File: src/rtl/dpram_port_arbiter.sv
// Round-robin arbiter sharing RAM port A among NREQ requesters, with
// optional locked bursts of up to MAX_BURST beats per owner.
module dpram_port_arbiter #(
  parameter int NREQ      = 4,
  parameter int ADDR_W    = 8,
  parameter int DATA_W    = 8,
  parameter int MAX_BURST = 4
) (
  input  logic                     clk,
  input  logic                     rst_n,
  input  logic [NREQ-1:0]          req,
  input  logic [NREQ-1:0]          lock,
  input  logic [NREQ-1:0]          we,
  input  logic [NREQ*ADDR_W-1:0]   addr,
  input  logic [NREQ*DATA_W-1:0]   wdata,
  output logic [NREQ-1:0]          gnt,
  output logic [NREQ-1:0]          rvalid,
  output logic [DATA_W-1:0]        rdata,
  output logic [ADDR_W-1:0]        ram_addr_a,
  output logic [DATA_W-1:0]        ram_data_in_a,
  output logic                     ram_we_a,
  input  logic [DATA_W-1:0]        ram_data_out_a
);

  localparam int IW = (NREQ > 1) ? $clog2(NREQ) : 1;

  typedef enum logic {ARB, LOCK} state_t;

  state_t          state_q, state_d;
  logic [IW-1:0]   ptr_q, ptr_d;
  logic [IW-1:0]   owner_q, owner_d;
  logic [7:0]      beat_q, beat_d;
  logic [NREQ-1:0] rvalid_q, rvalid_d;
  logic [NREQ-1:0] gnt_c;
  logic            found;
  logic [IW-1:0]   win;

  // Round-robin search: first requester after ptr, wrapping around.
  always_comb begin
    found = 1'b0;
    win   = '0;
    for (int k = 0; k < NREQ; k++) begin
      if (!found && req[(int'(ptr_q) + 1 + k) % NREQ]) begin
        found = 1'b1;
        win   = IW'((int'(ptr_q) + 1 + k) % NREQ);
      end
    end
  end

  // Grant generation and next-state for the ARB/LOCK FSM.
  always_comb begin
    state_d = state_q;
    ptr_d   = ptr_q;
    owner_d = owner_q;
    beat_d  = beat_q;
    gnt_c   = '0;
    case (state_q)
      ARB: begin
        if (found) begin
          gnt_c[win] = 1'b1;
          ptr_d      = win;
          if (lock[win] && (MAX_BURST > 1)) begin
            state_d = LOCK;
            owner_d = win;
            beat_d  = 8'd1;
          end
        end
      end
      LOCK: begin
        // Owner keeps the port; everyone else waits. Returning with
        // ptr = owner makes the owner lowest priority next round.
        if (req[owner_q]) begin
          gnt_c[owner_q] = 1'b1;
          beat_d         = beat_q + 8'd1;
          if (!lock[owner_q] || ((beat_q + 8'd1) == 8'(MAX_BURST))) begin
            state_d = ARB;
            ptr_d   = owner_q;
          end
        end else begin
          state_d = ARB;
          ptr_d   = owner_q;
        end
      end
      default: state_d = ARB;
    endcase
    // No grants can escape while the block is held in reset.
    if (!rst_n) gnt_c = '0;
  end

  // Read beats produce rvalid one cycle later, matching RAM latency.
  always_comb begin
    rvalid_d = gnt_c & ~we;
  end

  // Steer the granted requester onto RAM port A; idle port drives zeros.
  always_comb begin
    ram_addr_a    = '0;
    ram_data_in_a = '0;
    for (int i = 0; i < NREQ; i++) begin
      if (gnt_c[i]) begin
        ram_addr_a    = addr[i*ADDR_W +: ADDR_W];
        ram_data_in_a = wdata[i*DATA_W +: DATA_W];
      end
    end
    ram_we_a = |(gnt_c & we);
  end

  // State registers; reset leaves ptr at NREQ-1 so requester 0 wins first.
  always_ff @(posedge clk or negedge rst_n) begin
    if (!rst_n) begin
      state_q  <= ARB;
      ptr_q    <= IW'(NREQ - 1);
      owner_q  <= '0;
      beat_q   <= '0;
      rvalid_q <= '0;
    end else begin
      state_q  <= state_d;
      ptr_q    <= ptr_d;
      owner_q  <= owner_d;
      beat_q   <= beat_d;
      rvalid_q <= rvalid_d;
    end
  end

  assign gnt    = gnt_c;
  assign rvalid = rvalid_q;
  assign rdata  = ram_data_out_a;

endmodule

File: config.mk
export PLATFORM = asap7
export DESIGN_NAME = dpram_port_arbiter
export DESIGN_NICKNAME = d
export VERILOG_FILES = /design/src/rtl/dpram_port_arbiter.sv
export SDC_FILE = /design/constraint.sdc
export NUM_CORES = 1
export LEC_CHECK = 0
export BUFFER_PORTS_ARGS = -buffer_cell BUFx2_ASAP7_75t_R
export CAP_MARGIN = 20
export CORE_ASPECT_RATIO = 0.6
export CORE_UTILIZATION = 45
export CORNER = WC
export DETAILED_ROUTE_END_ITERATION = 16
export PLACE_DENSITY = 0.83
export SYNTH_ARGS = -nofsm -noshare
export SYNTH_HDL_FRONTEND = slang
export SYNTH_SLANG_ARGS = --single-unit
File: constraint.sdc
# times in ps, capacitances in fF
create_clock -name clk -period 645 [get_ports clk]
set_input_delay 96.75 -clock clk [delete_from_list [all_inputs] [get_ports clk]]
set_output_delay 96.75 -clock clk [all_outputs]
set_load 3 [all_outputs]
==> results.txt, run 1 <==
----------------------------------------------------
[Run status]
  Outcome ... finished with violations
  Violations in the final reports ... negative setup slack

[Drt]
  Post-route antenna net violation count ... 0
  Number of detailed-routing iterations run before antenna repair ... 2
  Via count ... 2390
  Routed wire length ... 643 microns
  DRC ... 0
  DR WL/cell ... 1.886 microns
  DRT iter0 DRCs ... 62
  Per-cell via count in the routed design ... 7.009

[Yosys]
  Complex-gate fraction of the synthesized area ... 0.3656
  Post-synthesis area per instance ... 0.1283 sq um
  Fraction of the yosys area taken by sequential cells ... 0.2744
  Post-synth design cell area ... 23.49 sq um
  Post-synthesis adder-cell area fraction ... 0
  Total number of yosys warnings ... 1
  Share of flip-flops with an asynchronous set or reset ... 1.000
  Count of mapped cells out of synthesis ... 183
  Primary FF master, synth ... DFFASRHQNx1_ASAP7_75t_R
  Simple logic cell fraction of the synthesized area ... 0.2079
  Largest family of logic cells by synthesized area ... compound AO/OA/AOI/OAI gates
  Unique masters post-synth ... 38
  Xor and xnor area share after synthesis ... 0.01366
  Yosys reg bits ... 17

[Pwr]
  Leakage power figure ... 407.8 nW
  Max rail drop VDD ... 2.802 mV
  Pwr Density ... 6380 nW/um^2
  Power, Total ... 211.3 uW

[Setup path]
  Maximum cell stage delay along the critical path ... 120 ps
  Largest delay share family, worst path ... compound AO/OA/AOI/OAI gates
  Maximum fanout count along the critical path ... 19
  Required time of the critical path ... 548 ps
  Startpoint kind of the worst setup timing path ... flip-flop
  CP most frequent cell ... BUFx6f_ASAP7_75t_R
  Critical path's slowest cell ... DFFASRHQNx1_ASAP7_75t_R
  Worst Setup End Kind ... output port
  Buffer and inverter count on the worst path ... 2
  Arrival @ worst endpoint ... 552 ps
  Cell-by-cell listing of the critical path ... NAND2x1 > OA211x2 > OA21x2 > AO32x1 > BUFx6f > AO222x2 > AO21x2 > BUFx6f
  Type of the setup path with the least slack ... flip-flop to output port

[Clock network]
  Number of buffers inserted during clock tree synthesis ... 3
  Clock input transition at the sequential cells of the worst setup and hold paths ... 47 ps
  Max clock buf depth ... 2
  Total of hold buffers inserted after clock tree synthesis ... 0
  Buffer type at the clock tree root ... BUFx2_ASAP7_75t_R
  Latest clock arrival within the worst-skew pair ... 66 ps
  Number of levels in the clock H-tree ... 1
  Clock tree from TritonCTS ... done
  Count of clock tree sinks ... 17

[GRT]
  Number of global-route vias before repair ... 2273
  Leftover overflow at the end of global routing ... 0
  Pin count of the biggest net entering global routing ... 20
  First-pass GRT wire length ... 963 microns
  Overall Global Routing Usage ... 0.08494

[Floorplan]
  DIE AREA ... 86.04 sq um
  Horizontal die dimension ... 11.33 microns
  Die boundary height ... 7.596 microns
  Core region area ... 50.16 sq um
  Site Rows ... 20
  Effective utilization at floorplan ... 0.4683
  Top-level port count ... 119

[Timing]
  Tightest hold margin ... 52.51 ps
  RSZ-0062 raised after global routing ... yes
  Pins Over Slew Limit ... 0
  Finish-stage setup viols ... 4
  Period utilization ... 1.006
  Min cycle time layout ... 649.2 ps
  Worst Skew ... 5.938 ps
  F_max ... 1540 MHz
  Number of hold-slack violations in the final timing report ... 0
  Least-Margin Pin Slew ... 145.8 ps
  Minimum setup slack in the final design ... -4.178 ps
  Worst relative slew slack ... 0.5443

[Job]
  Max-capacitance violation count ... 0

[Final layout]
  Cell area after layout ... 33.13 sq um
  Layout Nets ... 388
  Number of fill cells in the layout ... 288
  Antenna diodes ... 0
  Layout-stage area growth over the synthesis result ... 41.03%
  Share of final-layout standard cells stronger than drive strength 1 ... 0.6013

[Placed design]
  Number of input and output port buffers inserted ... 102
  RePlAce Congestion ... 0.5383
  Post-detailed-placement cell area ... 31.13 sq um
  Dpl hpwl ... 502.5 microns

[Hold path]
  Class of the most critical hold timing path ... input pin to flip-flop

----------------------------------------------------
kinds of logic after synthesis:
| kind of cell | Yosys count |
|---|---|
| flip-flops | 17 |
| AO/OA/AOI/OAI | 67 |
| XOR/XNOR | 2 |
| buffers and inverters | 44 |
| other | 1 |
| AND/OR/NAND/NOR | 52 |
routing by layer:
metal | wire, microns | track usage | up-vias
M5 | 65 | 0.03930 | 0
M4 | 111 | 0.05022 | 83
M2 | 203 | 0.1840 | 1182
M3 | 262 | 0.1494 | 232
M7 | 0 | 0 | -
M1 | - | - | 893
M6 | 0 | 0 | 0
cell usage in the layout (no fill, tap or decap), drive strengths merged:
cell         n
OR2          2
NAND2        9
AO33         1
INV         25
NAND3        1
XOR2         1
TIEHI       17
OA22         1
AND3         7
AO21        24
AO221        1
OR4          4
DFFASRHQN   17
AO32         4
AND4         2
AND2        16
OA21         1
OR3          3
AOI211       3
OA211        7
BUF        121
AOI221       1
OR5          1
NOR3         1
XNOR2        1
NOR2         6
AO222       17
OAI21        3
AOI21        4
sequential cells by signal (all words and copies together) (netlist names):
register	flops
rvalid	4
beat_q	8
state_q	1
ptr_q	2
owner_q	2
timing repair:
action,4_1_cts,5_1_grt
setup buffers,6,4
endpoints found under the setup margin,17,17
gates resized for setup,4,26
pin swaps,1,2
metrics by stage:
step	setup WS [ps]	TNS (ps)	utilization	instances
after global placement	49.42	0	0.6206	327
final	-4.178	-9.524	0.6605	341
after floorplan	101.1	0	-	199
after detailed placement	46.40	0	0.6206	327
after CTS	3.959	0	0.6395	337
after global routing	-10.70	-84.48	0.6605	341
worst min-delay path: stages:
cell,delay [ps]
BUFx2_ASAP7_75t_R,21
INVx1_ASAP7_75t_R,10
AND3x1_ASAP7_75t_R,21
worst paths after layout:
kind,startpoint,slack (ps),cells after the start,to
max,ptr_q[0],-4,8,ram_we_a
min,we[0],53,3,rvalid[0]
max reg2reg,owner_q[0],102,7,beat_q[7]
min reg2reg,beat_q[3],115,2,beat_q[3]
max in group asynchronous,rst_n,496,2,ptr_q[0]
min in group asynchronous,rst_n,74,2,owner_q[1]
cells in the mapped netlist, types with 2 or more instances:
master | n | area, sq um
AND3x1_ASAP7_75t_R | 7 | 0.6124
AND2x2_ASAP7_75t_R | 15 | 1.312
OA211x2_ASAP7_75t_R | 7 | 0.8165
AO222x2_ASAP7_75t_R | 17 | 2.974
AO21x2_ASAP7_75t_R | 9 | 0.9185
OR4x1_ASAP7_75t_R | 4 | 0.4082
BUFx6f_ASAP7_75t_R | 3 | 0.4374
AOI211x1_ASAP7_75t_R | 3 | 0.5249
OR2x2_ASAP7_75t_R | 2 | 0.1750
BUFx2_ASAP7_75t_R | 9 | 0.6561
BUFx12f_ASAP7_75t_R | 2 | 0.5249
NOR2x1_ASAP7_75t_R | 6 | 0.5249
BUFx3_ASAP7_75t_R | 4 | 0.3499
DFFASRHQNx1_ASAP7_75t_R | 17 | 6.444
AOI21x1_ASAP7_75t_R | 4 | 0.4666
OAI21x1_ASAP7_75t_R | 3 | 0.3499
AO21x1_ASAP7_75t_R | 15 | 1.312
AO32x1_ASAP7_75t_R | 4 | 0.4666
OR3x1_ASAP7_75t_R | 3 | 0.2624
NAND2x1_ASAP7_75t_R | 9 | 0.7873
INVx1_ASAP7_75t_R | 23 | 1.006
cell type report:
class	instances	area, sq um	share of cell area
clock buffers	4	0.4228	0.01276
repair buffers	117	9.419	0.2843
multi-input cells	121	13.79	0.4164
tie cells	17	0.7436	0.02245
inverters	25	1.137	0.03433
well taps	40	1.166	0.03521
flip-flops and latches	17	6.444	0.1945
power breakdown:
| group | internal [mW] | switching [mW] |
|---|---|---|
| registers | 0.0283 | 0.00988 |
| clock network | 0.00882 | 0.00780 |
| logic | 0.0852 | 0.0709 |
| total | 0.122 | 0.0886 |
Note: power is estimated with default switching activity, not from simulation.
==> run 2, diff against run 1 <==
==> constraint.sdc (replaced) <==
# times in ps, capacitances in fF
create_clock -name clk -period 645 [get_ports clk]
set_input_delay 96.75 -clock clk [delete_from_list [all_inputs] [get_ports clk]]
set_output_delay 96.75 -clock clk [all_outputs]
set_load 1 [all_outputs]
==> run 2 against run 1 <==
The run still ends with negative setup slack unresolved. Die area unchanged. Setup slack improved by 1.9 ps. Clock power about the same. Flip-flop and latch count did not move. Largest power group unchanged.
==> results.txt, run 2 (synthesized netlist as in run 1, its figures left out) <==
----------------------------------------------------
[Final layout]
  Final core utilization ... 0.6387 (was 0.6605)
  Cell area after layout ... 32.03 sq um (was 33.13 sq um)
  Top register by number of flip-flops ... beat_q (unchanged)
  Layout-stage area growth over the synthesis result ... 36.38% (was 41.03%)
  Max FFs per register ... 8 (unchanged)
  Count of placed standard cells in the final layout, fillers left out ... 333 (was 341)
  Antenna diodes ... 0 (unchanged)
  Layout Nets ... 380 (was 388)
  Most common library cell in the layout ignoring fill and taps ... BUFx2_ASAP7_75t_R (unchanged)
  Share of final-layout standard cells stronger than drive strength 1 ... 0.5904 (was 0.6013)
  Highest-count cells in the layout ignoring fill and taps ... 95 x BUFx2_ASAP7_75t_R, 23 x INVx1_ASAP7_75t_R, 17 x AO222x2_ASAP7_75t_R, 17 x DFFASRHQNx1_ASAP7_75t_R, 17 x TIEHIx1_ASAP7_75t_R (was 99 x BUFx2_ASAP7_75t_R, 23 x INVx1_ASAP7_75t_R, 17 x AO222x2_ASAP7_75t_R, 17 x DFFASRHQNx1_ASAP7_75t_R, 17 x TIEHIx1_ASAP7_75t_R)

[Placed design]
  Number of cells in the design after placement ... 327 (unchanged)
  Worst setup slack before clock tree synthesis ... 36.44 ps (was 46.40 ps)
  Number of input and output port buffers inserted ... 102 (unchanged)
  RePlAce Congestion ... 0.5462 (was 0.5383)
  Post-detailed-placement cell area ... 31.11 sq um (was 31.13 sq um)
  Dpl hpwl ... 515.4 microns (was 502.5 microns)

[Setup path]
  Worst flop-to-flop path endpoint ... beat_q[7] (unchanged)
  Startpoint kind of the worst setup timing path ... flip-flop (unchanged)
  Worst Setup EP ... ram_we_a (unchanged)
  Type of the setup path with the least slack ... flip-flop to output port (unchanged)
  Worst R2R Setup Slack ... 131 ps (was 102 ps)
  Arrival @ worst endpoint ... 551 ps (was 552 ps)
  R2r worst-path depth ... 7 (unchanged)
  Required time of the critical path ... 548 ps (about the same)
  Crit. Startpoint ... ptr_q[0] (unchanged)
  R2r startpoint ... owner_q[0] (unchanged)
  Worst Setup End Kind ... output port (unchanged)
  Maximum fanout count along the critical path ... 19 (unchanged)

[Clock network]
  Number of levels in the clock H-tree ... 1 (unchanged)
  Total of hold buffers inserted after clock tree synthesis ... 0 (unchanged)
  Max clock buf depth ... 2 (unchanged)
  Number of buffers inserted during clock tree synthesis ... 3 (unchanged)
  Clock tree from TritonCTS ... done (unchanged)
  Count of clock tree sinks ... 17 (unchanged)
  Buffer type at the clock tree root ... BUFx2_ASAP7_75t_R (unchanged)
  Clock input transition at the sequential cells of the worst setup and hold paths ... 48 ps (was 47 ps)
  Latest clock arrival within the worst-skew pair ... 67 ps (was 66 ps)

[Floorplan]
  Site Rows ... 20 (unchanged)
  Core region area ... 50.16 sq um (unchanged)
  Die boundary height ... 7.596 microns (unchanged)
  Top-level port count ... 119 (unchanged)
  Horizontal die dimension ... 11.33 microns (unchanged)
  Effective utilization at floorplan ... 0.4683 (unchanged)
  DIE AREA ... 86.04 sq um (unchanged)

[Drt]
  DRC ... 0 (unchanged)
  Per-cell via count in the routed design ... 7.186 (was 7.009)
  DR WL/cell ... 1.889 microns (was 1.886 microns)
  DRT iter0 DRCs ... 47 (was 62)
  Post-route antenna net violation count ... 0 (unchanged)
  Number of detailed-routing iterations run before antenna repair ... 3 (was 2)
  Routed wire length ... 629 microns (was 643 microns)
  Via count ... 2393 (was 2390)

[Timing]
  Worst Skew ... 5.627 ps (was 5.938 ps)
  Worst relative slew slack ... 0.5295 (was 0.5443)
  Tightest hold margin ... 11.11 ps (was 52.51 ps)
  Setup TNS ... -2.257 ps (was -9.524 ps)
  Min cycle time layout ... 647.3 ps (was 649.2 ps)
  Number of hold-slack violations in the final timing report ... 0 (unchanged)
  RSZ-0062 raised after global routing ... yes (unchanged)
  Minimum setup slack in the final design ... -2.257 ps (was -4.178 ps)
  F_max ... 1545 MHz (was 1540 MHz)
  Pins Over Slew Limit ... 0 (unchanged)
  Least-Margin Pin Slew ... 150.5 ps (was 145.8 ps)
  Finish-stage setup viols ... 1 (was 4)
  Period utilization ... 1.003 (was 1.006)

[Pwr]
  Switching power of the nets ... 73.73 uW (was 88.60 uW)
  Max rail drop VDD ... 2.183 mV (was 2.802 mV)
  Power, Total ... 184.7 uW (was 211.3 uW)
  Portion of total power attributed to the clock network ... 0.090 (was 0.079)
  Internal Power ... 110.6 uW (was 122.3 uW)
  Switching Share ... 0.3992 (was 0.4192)
  Pwr Density ... 5766 nW/um^2 (was 6380 nW/um^2)
  Leakage power figure ... 377.7 nW (was 407.8 nW)
  Comb power frac ... 0.709 (was 0.741)
  Power share of the sequential group ... 0.201 (was 0.181)

[GRT]
  Leftover overflow at the end of global routing ... 0 (unchanged)
  Number of global-route vias before repair ... 2257 (was 2273)
  Pin count of the biggest net entering global routing ... 20 (unchanged)
  Overall Global Routing Usage ... 0.08764 (was 0.08494)
  First-pass GRT wire length ... 983 microns (was 963 microns)

[Run status]
  Outcome ... finished with violations (unchanged)
  Violations in the final reports ... negative setup slack (unchanged)

[Job]
  Max-capacitance violation count ... 0 (unchanged)

[Hold path]
  Class of the most critical hold timing path ... input pin to asynchronous set/reset pin (was input pin to flip-flop)

----------------------------------------------------
## run 2: changes by cell type in the layout (fill, tap and decap cells not counted)
cell and delta:
BUFx3_ASAP7_75t_R +4, BUFx2_ASAP7_75t_R -4, BUFx4f_ASAP7_75t_R -1, BUFx6f_ASAP7_75t_R -8, AO32x2_ASAP7_75t_R +1
## run 2: layout make-up
class / instances / area (sq um)
flip-flops and latches: 17 / 6.444
clock buffers: 4 / 0.4228
repair buffers: 108 / 8.194
well taps: 40 / 1.166
multi-input cells: 122 / 13.92
inverters: 25 / 1.137
fillers: 295 / 18.12
tie cells: 17 / 0.7436
## run 2: worst min path at each step
stage,from,to,slack (ps),depth (start not counted)
2_1_floorplan,rst_n,ptr_q[0],54,0
3_3_place_gp,rst_n,ptr_q[1],92,1
3_5_place_dp,rst_n,ptr_q[1],92,1
4_1_cts,rst_n,ptr_q[1],11,1
5_1_grt,rst_n,ptr_q[1],8,1
6_report,rst_n,ptr_q[1],11,1
## run 2: what timing repair did
action	in CTS	in global routing
cloned	1	0
setup buffers	1	0
setup endpoints to repair	17	17
pin swaps	2	1
resized for setup	5	13
## run 2: critical path, cell delays in order (launching register included)
cell and delay (ps):
DFFASRHQNx1_ASAP7_75t_R 119, NAND2x1_ASAP7_75t_R 26, OA211x2_ASAP7_75t_R 62, OA21x2_ASAP7_75t_R 49
AO32x1_ASAP7_75t_R 50, BUFx6f_ASAP7_75t_R 39, AO222x2_ASAP7_75t_R 68, AO21x2_ASAP7_75t_R 39
BUFx3_ASAP7_75t_R 28
## run 2: routing by layer
metal  wire length, microns  track usage  up-vias
M7                        0            0        -
M2                      208       0.2030     1204
M6                        0            0        0
M5                       61      0.04279        0
M4                      107      0.04304       84
M3                      250       0.1483      224
M1                        -            -      881
## run 2: power by group through the flow
stage / sequential, mW / combinational, mW / clock, mW
floorplan: 0.0348 / 0.104 / 0
global placement: 0.0377 / 0.122 / 0
detailed placement: 0.0375 / 0.124 / 0
CTS: 0.0367 / 0.127 / 0.0167
global route: 0.0375 / 0.137 / 0.0176
finish: 0.0370 / 0.131 / 0.0167
